[config.mk]
export PLATFORM = ihp-sg13g2
export DESIGN_NAME = dm_bus_bridge
export DESIGN_NICKNAME = d
export VERILOG_FILES = /design/src/rtl/dm_bus_bridge_pkg.sv /design/src/rtl/dm_lane_pack.sv /design/src/rtl/dm_bus_bridge.sv
export SDC_FILE = /design/constraint.sdc
export NUM_CORES = 1
export LEC_CHECK = 0
export ABC_AREA = 1
export BUFFER_PORTS_ARGS = -buffer_cell sg13g2_buf_2
export CORE_UTILIZATION = 30
export CTS_CLUSTER_SIZE = 6
export DETAILED_ROUTE_END_ITERATION = 7
export PLACE_DENSITY_LB_ADDON = 0.3
export SLEW_MARGIN = 15
export SYNTH_ARGS = -nofsm -noshare
export SYNTH_HDL_FRONTEND = slang
export SYNTH_SLANG_ARGS = --single-unit
[constraint.sdc]
create_clock -name i_clk -period 1 [get_ports i_clk]
set_input_delay 0.15 -clock i_clk [delete_from_list [all_inputs] [get_ports i_clk]]
set_output_delay 0.15 -clock i_clk [all_outputs]
set_load 0.03 [all_outputs]
[src/rtl/dm_bus_bridge_pkg.sv]
// Shared encodings for the data-memory bus bridge.
package dm_bus_bridge_pkg;

  localparam int unsigned WORD_W = 32;

  // DataType encoding shared with the pipeline's MEM/WB stages.
  localparam logic [2:0] DT_WORD = 3'd0;
  localparam logic [2:0] DT_HALF = 3'd1;
  localparam logic [2:0] DT_BYTE = 3'd2;

  typedef enum logic [1:0] {
    S_IDLE = 2'd0,
    S_WAIT = 2'd1,
    S_DONE = 2'd2
  } state_e;

endpackage

[src/rtl/dm_lane_pack.sv]
// Alignment check, byte enables and lane-replicated write data for one access.
module dm_lane_pack
  import dm_bus_bridge_pkg::*;
(
  input  logic [2:0]        i_type,
  input  logic [1:0]        i_addr_lo,
  input  logic [WORD_W-1:0] i_wd,
  output logic              o_aligned,
  output logic [3:0]        o_be,
  output logic [WORD_W-1:0] o_wdata
);

  // Decode size; unknown types fall through to WORD.
  always_comb begin
    o_aligned = 1'b1;
    o_be      = 4'b1111;
    o_wdata   = i_wd;
    case (i_type)
      DT_HALF: begin
        o_aligned = ~i_addr_lo[0];
        o_be      = i_addr_lo[1] ? 4'b1100 : 4'b0011;
        o_wdata   = {2{i_wd[15:0]}};
      end
      DT_BYTE: begin
        o_be    = 4'b0001 << i_addr_lo;
        o_wdata = {4{i_wd[7:0]}};
      end
      default: begin
        o_aligned = (i_addr_lo == 2'b00);
      end
    endcase
  end

endmodule

[src/rtl/dm_bus_bridge.sv]
// MEM-stage to valid/ready bus bridge: one bus transaction per load/store,
// pipeline stalled until the bus answers or the access times out.
module dm_bus_bridge
  import dm_bus_bridge_pkg::*;
#(
  parameter int unsigned       ADDR_W    = 32,
  parameter int unsigned       TIMEOUT   = 16,
  parameter logic [WORD_W-1:0] ERR_RDATA = 32'h0000_0000
) (
  input  logic              i_clk,
  input  logic              i_reset,
  input  logic              i_req_valid,
  input  logic              i_req_we,
  input  logic [2:0]        i_req_type,
  input  logic [ADDR_W-1:0] i_req_addr,
  input  logic [WORD_W-1:0] i_req_wd,
  output logic [WORD_W-1:0] o_rd,
  output logic              o_stall,
  output logic              o_misalign,
  output logic              o_bus_err,
  output logic              o_bus_req,
  output logic              o_bus_we,
  output logic [ADDR_W-1:0] o_bus_addr,
  output logic [3:0]        o_bus_be,
  output logic [WORD_W-1:0] o_bus_wdata,
  input  logic              i_bus_ready,
  input  logic [WORD_W-1:0] i_bus_rdata
);

  localparam int unsigned      CNT_W   = (TIMEOUT > 1) ? $clog2(TIMEOUT) : 1;
  localparam logic [CNT_W-1:0] CNT_MAX = CNT_W'(TIMEOUT - 1);

  state_e              r_state, w_state_d;
  logic [CNT_W-1:0]    r_cnt, w_cnt_d;
  logic [WORD_W-1:0]   r_rd, w_rd_d;
  logic                r_bus_req, w_bus_req_d;
  logic                r_bus_we, w_bus_we_d;
  logic [ADDR_W-1:0]   r_bus_addr, w_bus_addr_d;
  logic [3:0]          r_bus_be, w_bus_be_d;
  logic [WORD_W-1:0]   r_bus_wdata, w_bus_wdata_d;
  logic                r_misalign, w_misalign_d;
  logic                r_bus_err, w_bus_err_d;

  logic                w_aligned;
  logic [3:0]          w_be;
  logic [WORD_W-1:0]   w_wdata;

  dm_lane_pack u_lane_pack (
    .i_type    (i_req_type),
    .i_addr_lo (i_req_addr[1:0]),
    .i_wd      (i_req_wd),
    .o_aligned (w_aligned),
    .o_be      (w_be),
    .o_wdata   (w_wdata)
  );

  // Next-state and next-register values; pulses default low every cycle.
  always_comb begin
    w_state_d     = r_state;
    w_cnt_d       = r_cnt;
    w_rd_d        = r_rd;
    w_bus_req_d   = r_bus_req;
    w_bus_we_d    = r_bus_we;
    w_bus_addr_d  = r_bus_addr;
    w_bus_be_d    = r_bus_be;
    w_bus_wdata_d = r_bus_wdata;
    w_misalign_d  = 1'b0;
    w_bus_err_d   = 1'b0;
    unique case (r_state)
      S_IDLE: begin
        if (i_req_valid) begin
          if (w_aligned) begin
            w_bus_req_d   = 1'b1;
            w_bus_we_d    = i_req_we;
            w_bus_addr_d  = {i_req_addr[ADDR_W-1:2], 2'b00};
            w_bus_be_d    = w_be;
            w_bus_wdata_d = w_wdata;
            w_cnt_d       = '0;
            w_state_d     = S_WAIT;
          end else begin
            w_misalign_d = 1'b1;
          end
        end
      end
      S_WAIT: begin
        // A ready on the final allowed cycle still wins over the timeout.
        if (i_bus_ready) begin
          if (!r_bus_we) w_rd_d = i_bus_rdata;
          w_bus_req_d = 1'b0;
          w_state_d   = S_DONE;
        end else if (r_cnt == CNT_MAX) begin
          w_rd_d      = ERR_RDATA;
          w_bus_err_d = 1'b1;
          w_bus_req_d = 1'b0;
          w_state_d   = S_DONE;
        end else begin
          w_cnt_d = r_cnt + 1'b1;
        end
      end
      S_DONE: begin
        w_state_d = S_IDLE;
      end
      default: begin
        w_state_d = S_IDLE;
      end
    endcase
  end

  // State and output registers with synchronous active-low reset.
  always_ff @(posedge i_clk) begin
    if (!i_reset) begin
      r_state     <= S_IDLE;
      r_cnt       <= '0;
      r_rd        <= '0;
      r_bus_req   <= 1'b0;
      r_bus_we    <= 1'b0;
      r_bus_addr  <= '0;
      r_bus_be    <= '0;
      r_bus_wdata <= '0;
      r_misalign  <= 1'b0;
      r_bus_err   <= 1'b0;
    end else begin
      r_state     <= w_state_d;
      r_cnt       <= w_cnt_d;
      r_rd        <= w_rd_d;
      r_bus_req   <= w_bus_req_d;
      r_bus_we    <= w_bus_we_d;
      r_bus_addr  <= w_bus_addr_d;
      r_bus_be    <= w_bus_be_d;
      r_bus_wdata <= w_bus_wdata_d;
      r_misalign  <= w_misalign_d;
      r_bus_err   <= w_bus_err_d;
    end
  end

  // Stall until DONE; a dropped misaligned access never stalls.
  always_comb begin
    o_stall = i_req_valid & w_aligned & ((r_state == S_IDLE) | (r_state == S_WAIT));
  end

  assign o_rd        = r_rd;
  assign o_misalign  = r_misalign;
  assign o_bus_err   = r_bus_err;
  assign o_bus_req   = r_bus_req;
  assign o_bus_we    = r_bus_we;
  assign o_bus_addr  = r_bus_addr;
  assign o_bus_be    = r_bus_be;
  assign o_bus_wdata = r_bus_wdata;

endmodule

==> qor.txt, run 1 <==
RUN STATUS
--------------------------------------------------------------------------------------
Status .................................................................. finished, violations left
Violated checks ......................................................... max-fanout violations, negative setup slack

DIE
--------------------------------------------------------------------------------------
Die height ..............................................................  220 microns
Core region area ........................................................  33500 sq um
Die width ...............................................................  220 microns
Placement row count .....................................................           48
Die outline area ........................................................  48500 sq um
Starting Density ........................................................        0.307
Taps Inserted ...........................................................            0
Number of primary I/O pins ..............................................          209

GLOBAL ROUTING
--------------------------------------------------------------------------------------
First-pass GRT wire length .............................................. 39000 microns
Remaining global-route overflow .........................................            0
Total routing usage reported by global routing ..........................       0.0714
Number of antenna violations at the first check in global routing .......            0
Via count of the first global-routing pass ..............................         5837
Pin count of the biggest net entering global routing ....................           17

POWER
--------------------------------------------------------------------------------------
Clock network power share ...............................................        0.314
Maximum resistive drop on vdd ...........................................      9.31 mV
Pwr Total ...............................................................      11.8 mW
Pwr Density .............................................................  736 nW/um^2
Switching fraction of total power .......................................        0.200
Reg power frac ..........................................................        0.532
Cell-internal power .....................................................      9.42 mW
Net Switching ...........................................................      2.36 mW
Standby leakage power ...................................................      1200 nW
Combinational share of power ............................................        0.154

WORST SETUP PATH
--------------------------------------------------------------------------------------
Cell occurring most often along the worst timing path ...................      a21oi_2
Stage delay of the slowest cell on the critical path ....................      0.19 ns
Maximum fanout count along the critical path ............................            7
Top delay family on crit path ........................................... buffers and inverters
Slowest stage cell on the critical path .................................     dfrbpq_2
Count of buffer and inverter cells on the critical path .................            4
Cells traversed along the worst timing path ............................. buf_1, nor2_2, inv_2, a21oi_2, nand2_2, buf_8, buf_16, a21oi_2, nor3_2
Critical Path Source Type ...............................................         flop
WP data arrival .........................................................      1.22 ns
Crit path kind ..........................................................      reg2reg
Data required, critical path ............................................      1.17 ns
CP endpoint kind ........................................................         flop

DRT
--------------------------------------------------------------------------------------
Count of TritonRoute iterations in the first routing pass ...............            4
Via density .............................................................         4.87
Detailed-route via count ................................................         5532
DRT antenna net count ...................................................            0
Total detailed-routing wirelength ....................................... 26700 microns
Remaining design rule violation count ...................................            0
Routed wire per std cell ................................................ 23.5 microns
DR iter-0 viols .........................................................          187

PLACE
--------------------------------------------------------------------------------------
Post-DP HPWL ............................................................ 21100 microns
Weighted congestion reported at the end of routability-driven placement .        0.581
Number of input and output port buffers inserted ........................          206
Cell area after placement ...............................................  13600 sq um

FINAL LAYOUT
--------------------------------------------------------------------------------------
Fill count ..............................................................         2038
Signed area change from the synthesized netlist to the final layout .....        55.3%
# nets final ............................................................         1238
Ratio of cells with drive above 1 in the final layout ...................        0.401
Ant. Diodes .............................................................            0
Finished layout cell area ...............................................  16000 sq um
Total area of sequential cells ..........................................   5290 sq um
Multi-input gate area ...................................................   4490 sq um

LOGIC SYNTHESIS
--------------------------------------------------------------------------------------
Synth warn ..............................................................            1
Average size of a mapped cell ...........................................   14.2 sq um
Combinational family with the most area after synthesis ................. simple AND/OR/NAND/NOR gates
Area share of the largest cell type after synthesis .....................        0.514
Cell variety after synth ................................................           24
Post-synth top area cell ................................................     dfrbpq_1
Simple logic cell fraction of the synthesized area ......................        0.308
Multiplexer fraction of the synthesized cell area .......................            0
Compound-gate portion of the synthesized area ...........................       0.0674
Top cells by area in the synthesized netlist ............................ dfrbpq_1 51%, nor2_1 9.4%, nand2_1 7.8%
Share of synthesized area occupied by flip-flops and latches ............        0.514
Parity-gate share of the synthesized area counting xor and xnor cells ...            0
Synthesized instance count ..............................................          726
Number of storage elements in the synthesis netlist .....................          108
Netlist area before placement ...........................................  10300 sq um

RUN
--------------------------------------------------------------------------------------
Max Cap Viol ............................................................            0

CLOCK TREE
--------------------------------------------------------------------------------------
Clock tree from TritonCTS ...............................................         done
Maximum number of buffers from clock root to sink .......................            2
Insertion delay of the later-clocked pin in the worst-skew pair .........      0.30 ns
CTS sink cnt ............................................................          108
H-Tree Depth ............................................................            4
Clock buffers created by TritonCTS ......................................           17
Clk pin slew, worst setup/hold paths ....................................      0.03 ns
Cell chosen for the clock root ..........................................        buf_8

STA
--------------------------------------------------------------------------------------
Number of max-fanout violations in the final report .....................            1
Post-route clock period utilization .....................................         1.05
WHS .....................................................................    0.0314 ns
RSZ-0062 raised after global routing ....................................          yes
Slew of the pin with the lowest slew margin .............................     0.250 ns
Max Slew Vio Count ......................................................            0
Total Negative Setup Slacks .............................................     -2.20 ns
Upper clock frequency limit .............................................      953 MHz
Post-route clock skew ...................................................   0.00532 ns
Total count of hold-check failures in the final report ..................            0
Final setup violation count .............................................           88
Min Tclk post-route .....................................................      1.05 ns
Setup slack after layout ................................................   -0.0498 ns
Worst slew margin relative to its limit .................................        0.900

HOLD PATH
--------------------------------------------------------------------------------------
Worst hold-check path type ..............................................       in2reg

power groups by stage:
stage,Combinational (mW),Sequential (mW),Clock [mW]
3_5_place_dp,1.46,6.32,0
3_3_place_gp,1.45,6.32,0
6_report,1.81,6.27,3.70
5_1_grt,1.97,6.29,3.96
4_1_cts,1.63,6.27,3.81
2_1_floorplan,0.629,6.53,0
cell families after synthesis:
logic type | after synthesis
buffers and inverters | 153
AOI/OAI and AO/OA | 75
DFF | 108
and+or+nand+nor | 388
other | 2
cells in the final DEF, fill, tap and decap left out:
master and count:
a21oi_1 17, a21oi_2 33, a22oi_1 8, and2_1 1, buf_1 61, buf_16 38
buf_2 223, buf_4 8, buf_8 22, dfrbpq_1 106, dfrbpq_2 2, dlygate4sd3_1 1
inv_1 98, inv_2 3, inv_8 1, nand2_1 55, nand2_2 61, nand3_1 6
nand3b_1 1, nand4_1 39, nor2_1 95, nor2_2 39, nor2b_1 36, nor2b_2 18
nor3_1 30, nor3_2 7, o21ai_1 17, tiehi 108, tielo 2
timing repair:
item                                    CTS  global route
hold buffers                              0             1
endpoints found under the hold margin     0             1
setup buffers                             4             7
endpoints found under the setup margin   91           106
gates resized for setup                  75           152
pin swaps                                34            61
registers in the layout, summed over array words and instances, names as in the netlist:
name,flops
o_misalign,1
o_bus_we,1
r_cnt,4
o_bus_req,1
o_rd,32
r_state,2
o_bus_addr,30
o_bus_be,4
o_bus_err,1
o_bus_wdata,32
cell usage after synthesis:
library cell  number
nor2_1           133
nand2_1          110
dfrbpq_1         108
inv_1             96
nor2b_1           53
a21oi_1           50
nand4_1           39
nor3_1            37
buf_1             32
o21ai_1           17
buf_2              9
a22oi_1            8
buf_8              8
buf_4              6
nand2_2            6
nand3_1            6
and2_1             1
inv_2              1
inv_4              1
nand3b_1           1
nor2_2             1
nor2b_2            1
tiehi              1
tielo              1
final timing paths:
kind              startpoint              to  slack [ns]  cells after the start
min reg2reg   o_bus_addr[26]  o_bus_addr[26]        0.29                      2
max               r_state[1]        o_rd[27]       -0.05                      9
max reg2reg       r_state[1]        o_rd[27]       -0.05                      9
min          i_bus_rdata[30]        o_rd[30]        0.03                      3
tightest hold or removal path, cell delays in order:
cell	delay [ns]
buf_2	0.06
a21oi_2	0.06
nor3_1	0.03
area by class of cell:
cell class,count,area share
timing repair buffer,336,0.256
clock inverter,4,0.00136
clock buffer,17,0.0468
inverter,98,0.0345
multi-input combinational,463,0.281
sequential,108,0.331
tie,110,0.0499
per-stage QoR:
step,util,setup slack [ns],instances
finish,0.477,-0.0498,1136
global route,0.477,-0.120,1136
CTS,0.448,-0.0447,1128
detailed placement,0.407,-0.170,1103
global placement,0.407,-0.138,1103
floorplan,-,-0.0287,834
layer usage:
layer | GRT usage | vias up | wire length, microns
Metal1 | - | 3069 | -
Metal2 | 0.176 | 2388 | 14800
Metal3 | 0.115 | 75 | 11300
Metal4 | 0.0000906 | 0 | 526
Metal5 | 0 | - | 0
(Power assumes the default switching activity.)
==> run 2: changes to the inputs <==
--- a/config.mk
+++ b/config.mk
@@ -7,7 +7,8 @@
 export LEC_CHECK = 0
 export ABC_AREA = 1
 export BUFFER_PORTS_ARGS = -buffer_cell sg13g2_buf_2
-export CORE_UTILIZATION = 30
+export CAP_MARGIN = 20
+export CORE_UTILIZATION = 47
 export CTS_CLUSTER_SIZE = 6
 export DETAILED_ROUTE_END_ITERATION = 7
 export PLACE_DENSITY_LB_ADDON = 0.3
==> constraint.sdc (replaced) <==
create_clock -name i_clk -period 1 [get_ports i_clk]
set_input_delay 0.1 -clock i_clk [delete_from_list [all_inputs] [get_ports i_clk]]
set_output_delay 0.1 -clock i_clk [all_outputs]
set_load 0.03 [all_outputs]
==> run 2 against run 1 <==
Against the previous run: sequential cell count did not move; via count rose by 3.3%; non-clock buffer count grew 16; sequential power hardly changed; critical path depth grew 1; clock-buffer cell count unchanged; largest cell class unchanged; total power shrank 2.7%; cell count up 1.4%; critical path type unchanged; clock skew up 0.0011 ns; the flow still finishes with violations (max-fanout violations, negative setup slack); maximum frequency decreased by 2.9%; die area down 31%; core utilization increased by 23 points.
==> qor.txt, run 2 (synthesis gave the netlist of run 1 again) <==
GLOBAL ROUTING
--------------------------------------------------------------------------------------
Metal4 demand-to-capacity share in global routing .......................            0   -0.0000906
Via count of the first global-routing pass ..............................         5881   +0.75%
Pin count of the biggest net entering global routing ....................           17   unchanged
Number of antenna violations at the first check in global routing .......            0   unchanged
Metal2 track utilization from global routing ............................        0.252   +0.0750
First-pass GRT wire length .............................................. 38300 microns   -1.8%
Remaining global-route overflow .........................................            0   unchanged
Total routing usage reported by global routing ..........................       0.0989   +0.0275
GR Metal3 Demand/Resource ...............................................        0.155   +0.0395
Busiest grt layer .......................................................       Metal2

FINAL LAYOUT
--------------------------------------------------------------------------------------
Multi-input gate area ...................................................   3960 sq um   -12%
Ant. Diodes .............................................................            0   unchanged
Fill count ..............................................................         1024   -50%
# nets final ............................................................         1254   +1.3%
Highest-count cells in the layout ignoring fill and taps ................ 236 x buf_2, 130 x nor2_1, 108 x nand2_1, 108 x tiehi, 107 x dfrbpq_1
Total area of sequential cells ..........................................   5290 sq um   about the same
Signed area change from the synthesized netlist to the final layout .....        46.0%
Post-Route Utilization ..................................................        0.710   +0.233
Ratio of cells with drive above 1 in the final layout ...................        0.273   -0.127
Most common cell after layout, fill and taps aside ......................        buf_2
Finished layout cell area ...............................................  15000 sq um   -6.0%

CLOCK TREE
--------------------------------------------------------------------------------------
Clock tree from TritonCTS ...............................................         done
CTS sink cnt ............................................................          108   unchanged
Cell chosen for the clock root ..........................................        buf_8
Clock buffers created by TritonCTS ......................................           17   unchanged
H-Tree Depth ............................................................            4   unchanged
Clk pin slew, worst setup/hold paths ....................................      0.03 ns   about the same
Insertion delay of the later-clocked pin in the worst-skew pair .........      0.29 ns   about the same
Maximum number of buffers from clock root to sink .......................            2   unchanged

STA
--------------------------------------------------------------------------------------
Max Slew Vio Count ......................................................            0   unchanged
Total Negative Setup Slacks .............................................    -0.568 ns   +1.63 ns
Post-route clock skew ...................................................   0.00644 ns   +0.00112 ns
Setup slack after layout ................................................   -0.0814 ns   -0.0316 ns
Final setup violation count .............................................           29   -67%
Upper clock frequency limit .............................................      925 MHz   -2.9%
Worst slew margin relative to its limit .................................        0.928   +0.0279
Min Tclk post-route .....................................................      1.08 ns   +0.0316 ns
RSZ-0062 raised after global routing ....................................          yes
Slew of the pin with the lowest slew margin .............................     0.180 ns   -0.0699 ns
Post-route clock period utilization .....................................         1.08   +0.0316
Number of max-fanout violations in the final report .....................            1   unchanged
Total count of hold-check failures in the final report ..................            0   unchanged

PLACE
--------------------------------------------------------------------------------------
Cell area after placement ...............................................  13400 sq um   -2.0%
Number of input and output port buffers inserted ........................          206   unchanged
Post-DP HPWL ............................................................ 19800 microns   -6.2%
Post-place setup slack ..................................................    -0.127 ns   +0.0434 ns
Weighted congestion reported at the end of routability-driven placement .        0.557   -4.0%

DIE
--------------------------------------------------------------------------------------
Taps Inserted ...........................................................            0   unchanged
Placement row count .....................................................           38   -21%
Starting Density ........................................................        0.487   +0.179
Die width ...............................................................  183 microns   -17%
Number of primary I/O pins ..............................................          209   unchanged
Die height ..............................................................  183 microns   -17%
Core region area ........................................................  21200 sq um   -37%
Die outline area ........................................................  33500 sq um   -31%

WORST SETUP PATH
--------------------------------------------------------------------------------------
Launch point of the worst reg-to-reg path ...............................     r_cnt[0]
R2r setup slk ...........................................................     -0.08 ns   -0.03 ns
CP endpoint kind ........................................................         flop
Levels on crit path .....................................................           10   +1
WP data arrival .........................................................      1.22 ns   about the same
Count of buffer and inverter cells on the critical path .................            3   -1
Worst Reg-to-Reg Cells ..................................................           10   +1
Worst R2R End ...........................................................     o_rd[18]
Slowest stage cell on the critical path .................................     dfrbpq_1
Crit path to ............................................................     o_rd[18]
Cells traversed along the worst timing path ............................. nand2_2, nor2b_2, nand2_1, nand2_1, nand2_2, buf_8, inv_8, buf_8, nor2_1, nor3_1
Top delay family on crit path ........................................... simple AND/OR/NAND/NOR gates
Data required, critical path ............................................      1.14 ns   -0.03 ns
Critical Path Source Type ...............................................         flop
Stage delay of the slowest cell on the critical path ....................      0.20 ns   about the same
Maximum fanout count along the critical path ............................            8   +1
Crit path kind ..........................................................      reg2reg
Start point of the critical path ........................................     r_cnt[0]

DRT
--------------------------------------------------------------------------------------
Count of TritonRoute iterations in the first routing pass ...............            4   unchanged
Remaining design rule violation count ...................................            0   unchanged
Total detailed-routing wirelength ....................................... 25500 microns   -4.3%
DR iter-0 viols .........................................................          306   +64%
Detailed-route via count ................................................         5713   +3.3%
DRT antenna net count ...................................................            0   unchanged
Via density .............................................................         4.96   +1.8%
Routed wire per std cell ................................................ 22.1 microns   -5.6%

POWER
--------------------------------------------------------------------------------------
Maximum resistive drop on vdd ...........................................      36.0 mV   +290%
Pwr Density .............................................................  763 nW/um^2   +3.6%
Pwr Total ...............................................................      11.5 mW   -2.7%
Standby leakage power ...................................................       490 nW   -59%

RUN STATUS
--------------------------------------------------------------------------------------
Violated checks ......................................................... max-fanout violations, negative setup slack
Status .................................................................. finished, violations left

RUN
--------------------------------------------------------------------------------------
Max Cap Viol ............................................................            0   unchanged

HOLD PATH
--------------------------------------------------------------------------------------
Worst hold-check path type ..............................................       in2reg

-- run 2: cell count changes in the layout (fill, tap and decap cells not counted), sizes merged --
cell,before,now
dlygate4sd3,1,29
buf,352,340
-- run 2: stage by stage --
| step | hold WS (ns) | std cells |
|---|---|---|
| 5_1_grt | 0.0170 | 1152 |
| 3_5_place_dp | 0.291 | 1094 |
| 2_1_floorplan | 0.219 | 834 |
| 3_3_place_gp | 0.284 | 1094 |
| 4_1_cts | 0.00295 | 1142 |
| 6_report | 0.0278 | 1152 |
-- run 2: layout make-up --
type                            count  area share
Clock buffer                       17      0.0498
Multi-Input combinational cell    463       0.264
Inverter                           98      0.0364
Tie cell                          110      0.0531
Timing Repair Buffer              352       0.244
Clock inverter                      4     0.00145
Sequential cell                   108       0.352
-- run 2: worst min-delay path, cell delays in order --
cell and delay [ns]:
buf_2 0.06, a21oi_1 0.08, nor3_1 0.04
-- run 2: metal layers --
layer   wire, microns  share of wire
Metal5              0              0
Metal4            927          0.036
Metal3          10900           0.43
Metal2          13700           0.54
-- run 2: worst min path at each step --
stage,depth (start not counted),from,slack (ns),endpoint
global route,3,i_bus_rdata[4],0.02,o_rd[4]
floorplan,2,i_req_valid,0.22,o_misalign
finish,3,i_bus_rdata[4],0.03,o_rd[4]
CTS,3,i_bus_rdata[6],0.003,o_rd[6]
global placement,2,o_bus_req,0.28,o_bus_req
detailed placement,2,o_bus_wdata[2],0.29,o_bus_wdata[2]
-- run 2: repair_timing --
item | CTS | global route
hold buffers | 23 | 6
setup buffers | 4 | 4
endpoints found under the setup margin | 101 | 105
pin swaps | 1 | 6
resized for setup | 33 | 37
hold endpoints to repair | 23 | 6
-- run 2: report_power, final --
part | internal [mW] | total, mW | switching [mW]
clock network | 2.40 | 3.63 | 1.22
logic | 0.685 | 1.57 | 0.889
registers | 6.18 | 6.27 | 0.0895
==> run 3: changes to the inputs <==
--- a/config.mk
+++ b/config.mk
@@ -8,10 +8,12 @@
 export ABC_AREA = 1
 export BUFFER_PORTS_ARGS = -buffer_cell sg13g2_buf_2
 export CAP_MARGIN = 20
+export CORE_ASPECT_RATIO = 0.9
 export CORE_UTILIZATION = 47
 export CTS_CLUSTER_SIZE = 6
 export DETAILED_ROUTE_END_ITERATION = 7
 export PLACE_DENSITY_LB_ADDON = 0.3
+export SKIP_CTS_REPAIR_TIMING = 1
 export SLEW_MARGIN = 15
 export SYNTH_ARGS = -nofsm -noshare
 export SYNTH_HDL_FRONTEND = slang
==> run 3 against run 2 <==
Against the previous run: the flow still finishes with violations (max-fanout violations, negative setup slack); sequential cell count unchanged; sequential share of layout area down 3.3 points; cell area up 11%; clock skew down 0.0046 ns; combinational power up 24%; via count up 5.7%; cell count up 1.1%; first-iteration DRC count up 24%; setup slack worse by 0.035 ns; clock power about the same; critical endpoint is now o_bus_wdata[6]; largest power group unchanged; highest routed layer is now Metal5.
==> qor.txt, run 3 (synthesis gave the netlist of run 1 again) <==
DIE
--------------------------------------------------------------------------------------
Number of primary I/O pins ..............................................          209   unchanged
Placement row count .....................................................           36   -5.3%
Die width ...............................................................  191 microns   +4.4%
Starting Density ........................................................        0.487   about the same
Core region area ........................................................  21200 sq um   about the same
Taps Inserted ...........................................................            0   unchanged
Die outline area ........................................................  33500 sq um   about the same
Die height ..............................................................  175 microns   -4.2%

STA
--------------------------------------------------------------------------------------
Final setup violation count .............................................           90   +210%
Setup slack after layout ................................................    -0.116 ns   -0.0347 ns
Post-route clock skew ...................................................   0.00188 ns   -0.00456 ns
Post-route clock period utilization .....................................         1.12   +0.0347
Slew of the pin with the lowest slew margin .............................     0.275 ns   +0.0949 ns
Upper clock frequency limit .............................................      896 MHz   -3.1%
Total Negative Setup Slacks .............................................     -3.90 ns   -3.33 ns
Min Tclk post-route .....................................................      1.12 ns   +0.0347 ns
Worst slew margin relative to its limit .................................        0.890   -0.0379
RSZ-0062 raised after global routing ....................................          yes
Max Slew Vio Count ......................................................            0   unchanged
Total count of hold-check failures in the final report ..................            0   unchanged
Number of max-fanout violations in the final report .....................            1   unchanged

GLOBAL ROUTING
--------------------------------------------------------------------------------------
First-pass GRT wire length .............................................. 36200 microns   -5.4%
Number of antenna violations at the first check in global routing .......            0   unchanged
Remaining global-route overflow .........................................            0   unchanged
Via count of the first global-routing pass ..............................         5622   -4.4%
Total routing usage reported by global routing ..........................       0.0941   -0.00478
Pin count of the biggest net entering global routing ....................           17   unchanged

POWER
--------------------------------------------------------------------------------------
Pwr Total ...............................................................      11.9 mW   +3.5%
Maximum resistive drop on vdd ...........................................      18.0 mV   -50%
Standby leakage power ...................................................       442 nW   -9.8%
Pwr Density .............................................................  714 nW/um^2   -6.4%

RUN STATUS
--------------------------------------------------------------------------------------
Violated checks ......................................................... max-fanout violations, negative setup slack
Status .................................................................. finished, violations left

DRT
--------------------------------------------------------------------------------------
Routed wire per std cell ................................................ 24.9 microns   +12%
DR iter-0 viols .........................................................          380   +24%
Detailed-route via count ................................................         6040   +5.7%
Count of TritonRoute iterations in the first routing pass ...............            5   +1
DRT antenna net count ...................................................            0   unchanged
Total detailed-routing wirelength ....................................... 29000 microns   +14%
Remaining design rule violation count ...................................            0   unchanged
Via density .............................................................         5.18   +4.5%

PLACE
--------------------------------------------------------------------------------------
Weighted congestion reported at the end of routability-driven placement .        0.572   +2.7%
Number of input and output port buffers inserted ........................          206   unchanged
Post-DP HPWL ............................................................ 20200 microns   +2.0%
Cell area after placement ...............................................  13400 sq um   +0.34%
Inst Count DP ...........................................................         1097   +0.27%

WORST SETUP PATH
--------------------------------------------------------------------------------------
CP endpoint kind ........................................................         flop
Crit path kind ..........................................................      reg2reg
Critical Path Source Type ...............................................         flop
Maximum fanout count along the critical path ............................            8   unchanged
Data required, critical path ............................................      1.17 ns   +0.03 ns
WP data arrival .........................................................      1.28 ns   +0.06 ns

FINAL LAYOUT
--------------------------------------------------------------------------------------
Post-Route Utilization ..................................................        0.786   +0.0752
Ant. Diodes .............................................................            0   unchanged
Most common cell after layout, fill and taps aside ......................        buf_2
# nets final ............................................................         1267   +1.0%
Signed area change from the synthesized netlist to the final layout .....        61.4%
Ratio of cells with drive above 1 in the final layout ...................        0.410   +0.137
Total area of sequential cells ..........................................   5300 sq um   +0.14%
Finished layout cell area ...............................................  16600 sq um   +11%
Layout Cells excl Fill ..................................................         1165   +1.1%
Fill count ..............................................................          845   -17%
Highest-count cells in the layout ignoring fill and taps ................ 218 x buf_2, 108 x tiehi, 103 x dfrbpq_1, 98 x inv_1, 76 x nor2_1
Multi-input gate area ...................................................   4650 sq um   +17%

CLOCK TREE
--------------------------------------------------------------------------------------
H-Tree Depth ............................................................            4   unchanged
Clk pin slew, worst setup/hold paths ....................................      0.03 ns   about the same
Maximum number of buffers from clock root to sink .......................            2   unchanged
Insertion delay of the later-clocked pin in the worst-skew pair .........      0.30 ns   about the same
CTS sink cnt ............................................................          108   unchanged
Cell chosen for the clock root ..........................................        buf_8
Clock buffers created by TritonCTS ......................................           17   unchanged
Clock tree from TritonCTS ...............................................         done

RUN
--------------------------------------------------------------------------------------
Max Cap Viol ............................................................            0   unchanged

HOLD PATH
--------------------------------------------------------------------------------------
Worst hold-check path type ..............................................       in2reg

[run 3: cell count changes in the layout (fill, tap and decap cells not counted), sizes merged]
cell	previous run	this run
buf	340	357
dlygate4sd3	29	25
[run 3: layout make-up]
cell class,instances,area share
Inverter,98,0.0344
Sequential cell,108,0.319
Clock buffer,17,0.0451
Tie cell,110,0.0480
Timing Repair Buffer,365,0.273
Clock inverter,4,0.00131
Multi-Input combinational cell,463,0.280
[run 3: where the power goes]
part           switching [mW]  internal, mW
logic                    1.05         0.895
registers              0.0977          6.18
clock network            1.24          2.41
[run 3: worst max-delay path, cell delays in order, from the launching register on]
cell      delay [ns]
dfrbpq_2        0.20
nor2b_2         0.11
nand3_1         0.19
buf_8           0.14
buf_16          0.10
buf_8           0.08
nor2b_1         0.09
nor2_1          0.08
[run 3: metal layers]
layer,vias up,wire [microns],track usage
Metal3,204,11600,0.155
Metal5,-,61,0
Metal1,3126,-,-
Metal2,2705,16000,0.229
Metal4,5,1340,0
[run 3: worst paths after layout]
path             startpoint        endpoint  slack (ns)  cells after the start
max              r_state[1]  o_bus_wdata[6]       -0.12                      7
min          i_bus_rdata[2]         o_rd[2]        0.01                      3
min reg2reg       o_bus_req       o_bus_req        0.29                      2
max reg2reg      r_state[1]  o_bus_wdata[6]       -0.12                      7
[run 3: through the flow]
| step | hold WS (ns) | worst slack [ns] |
|---|---|---|
| 5_1_grt | 0.00612 | -0.187 |
| 4_1_cts | -0.0139 | -0.283 |
| 6_report | 0.0145 | -0.116 |
| 3_5_place_dp | 0.283 | -0.252 |
| 2_1_floorplan | 0.219 | 0.0172 |
| 3_3_place_gp | 0.282 | -0.0998 |
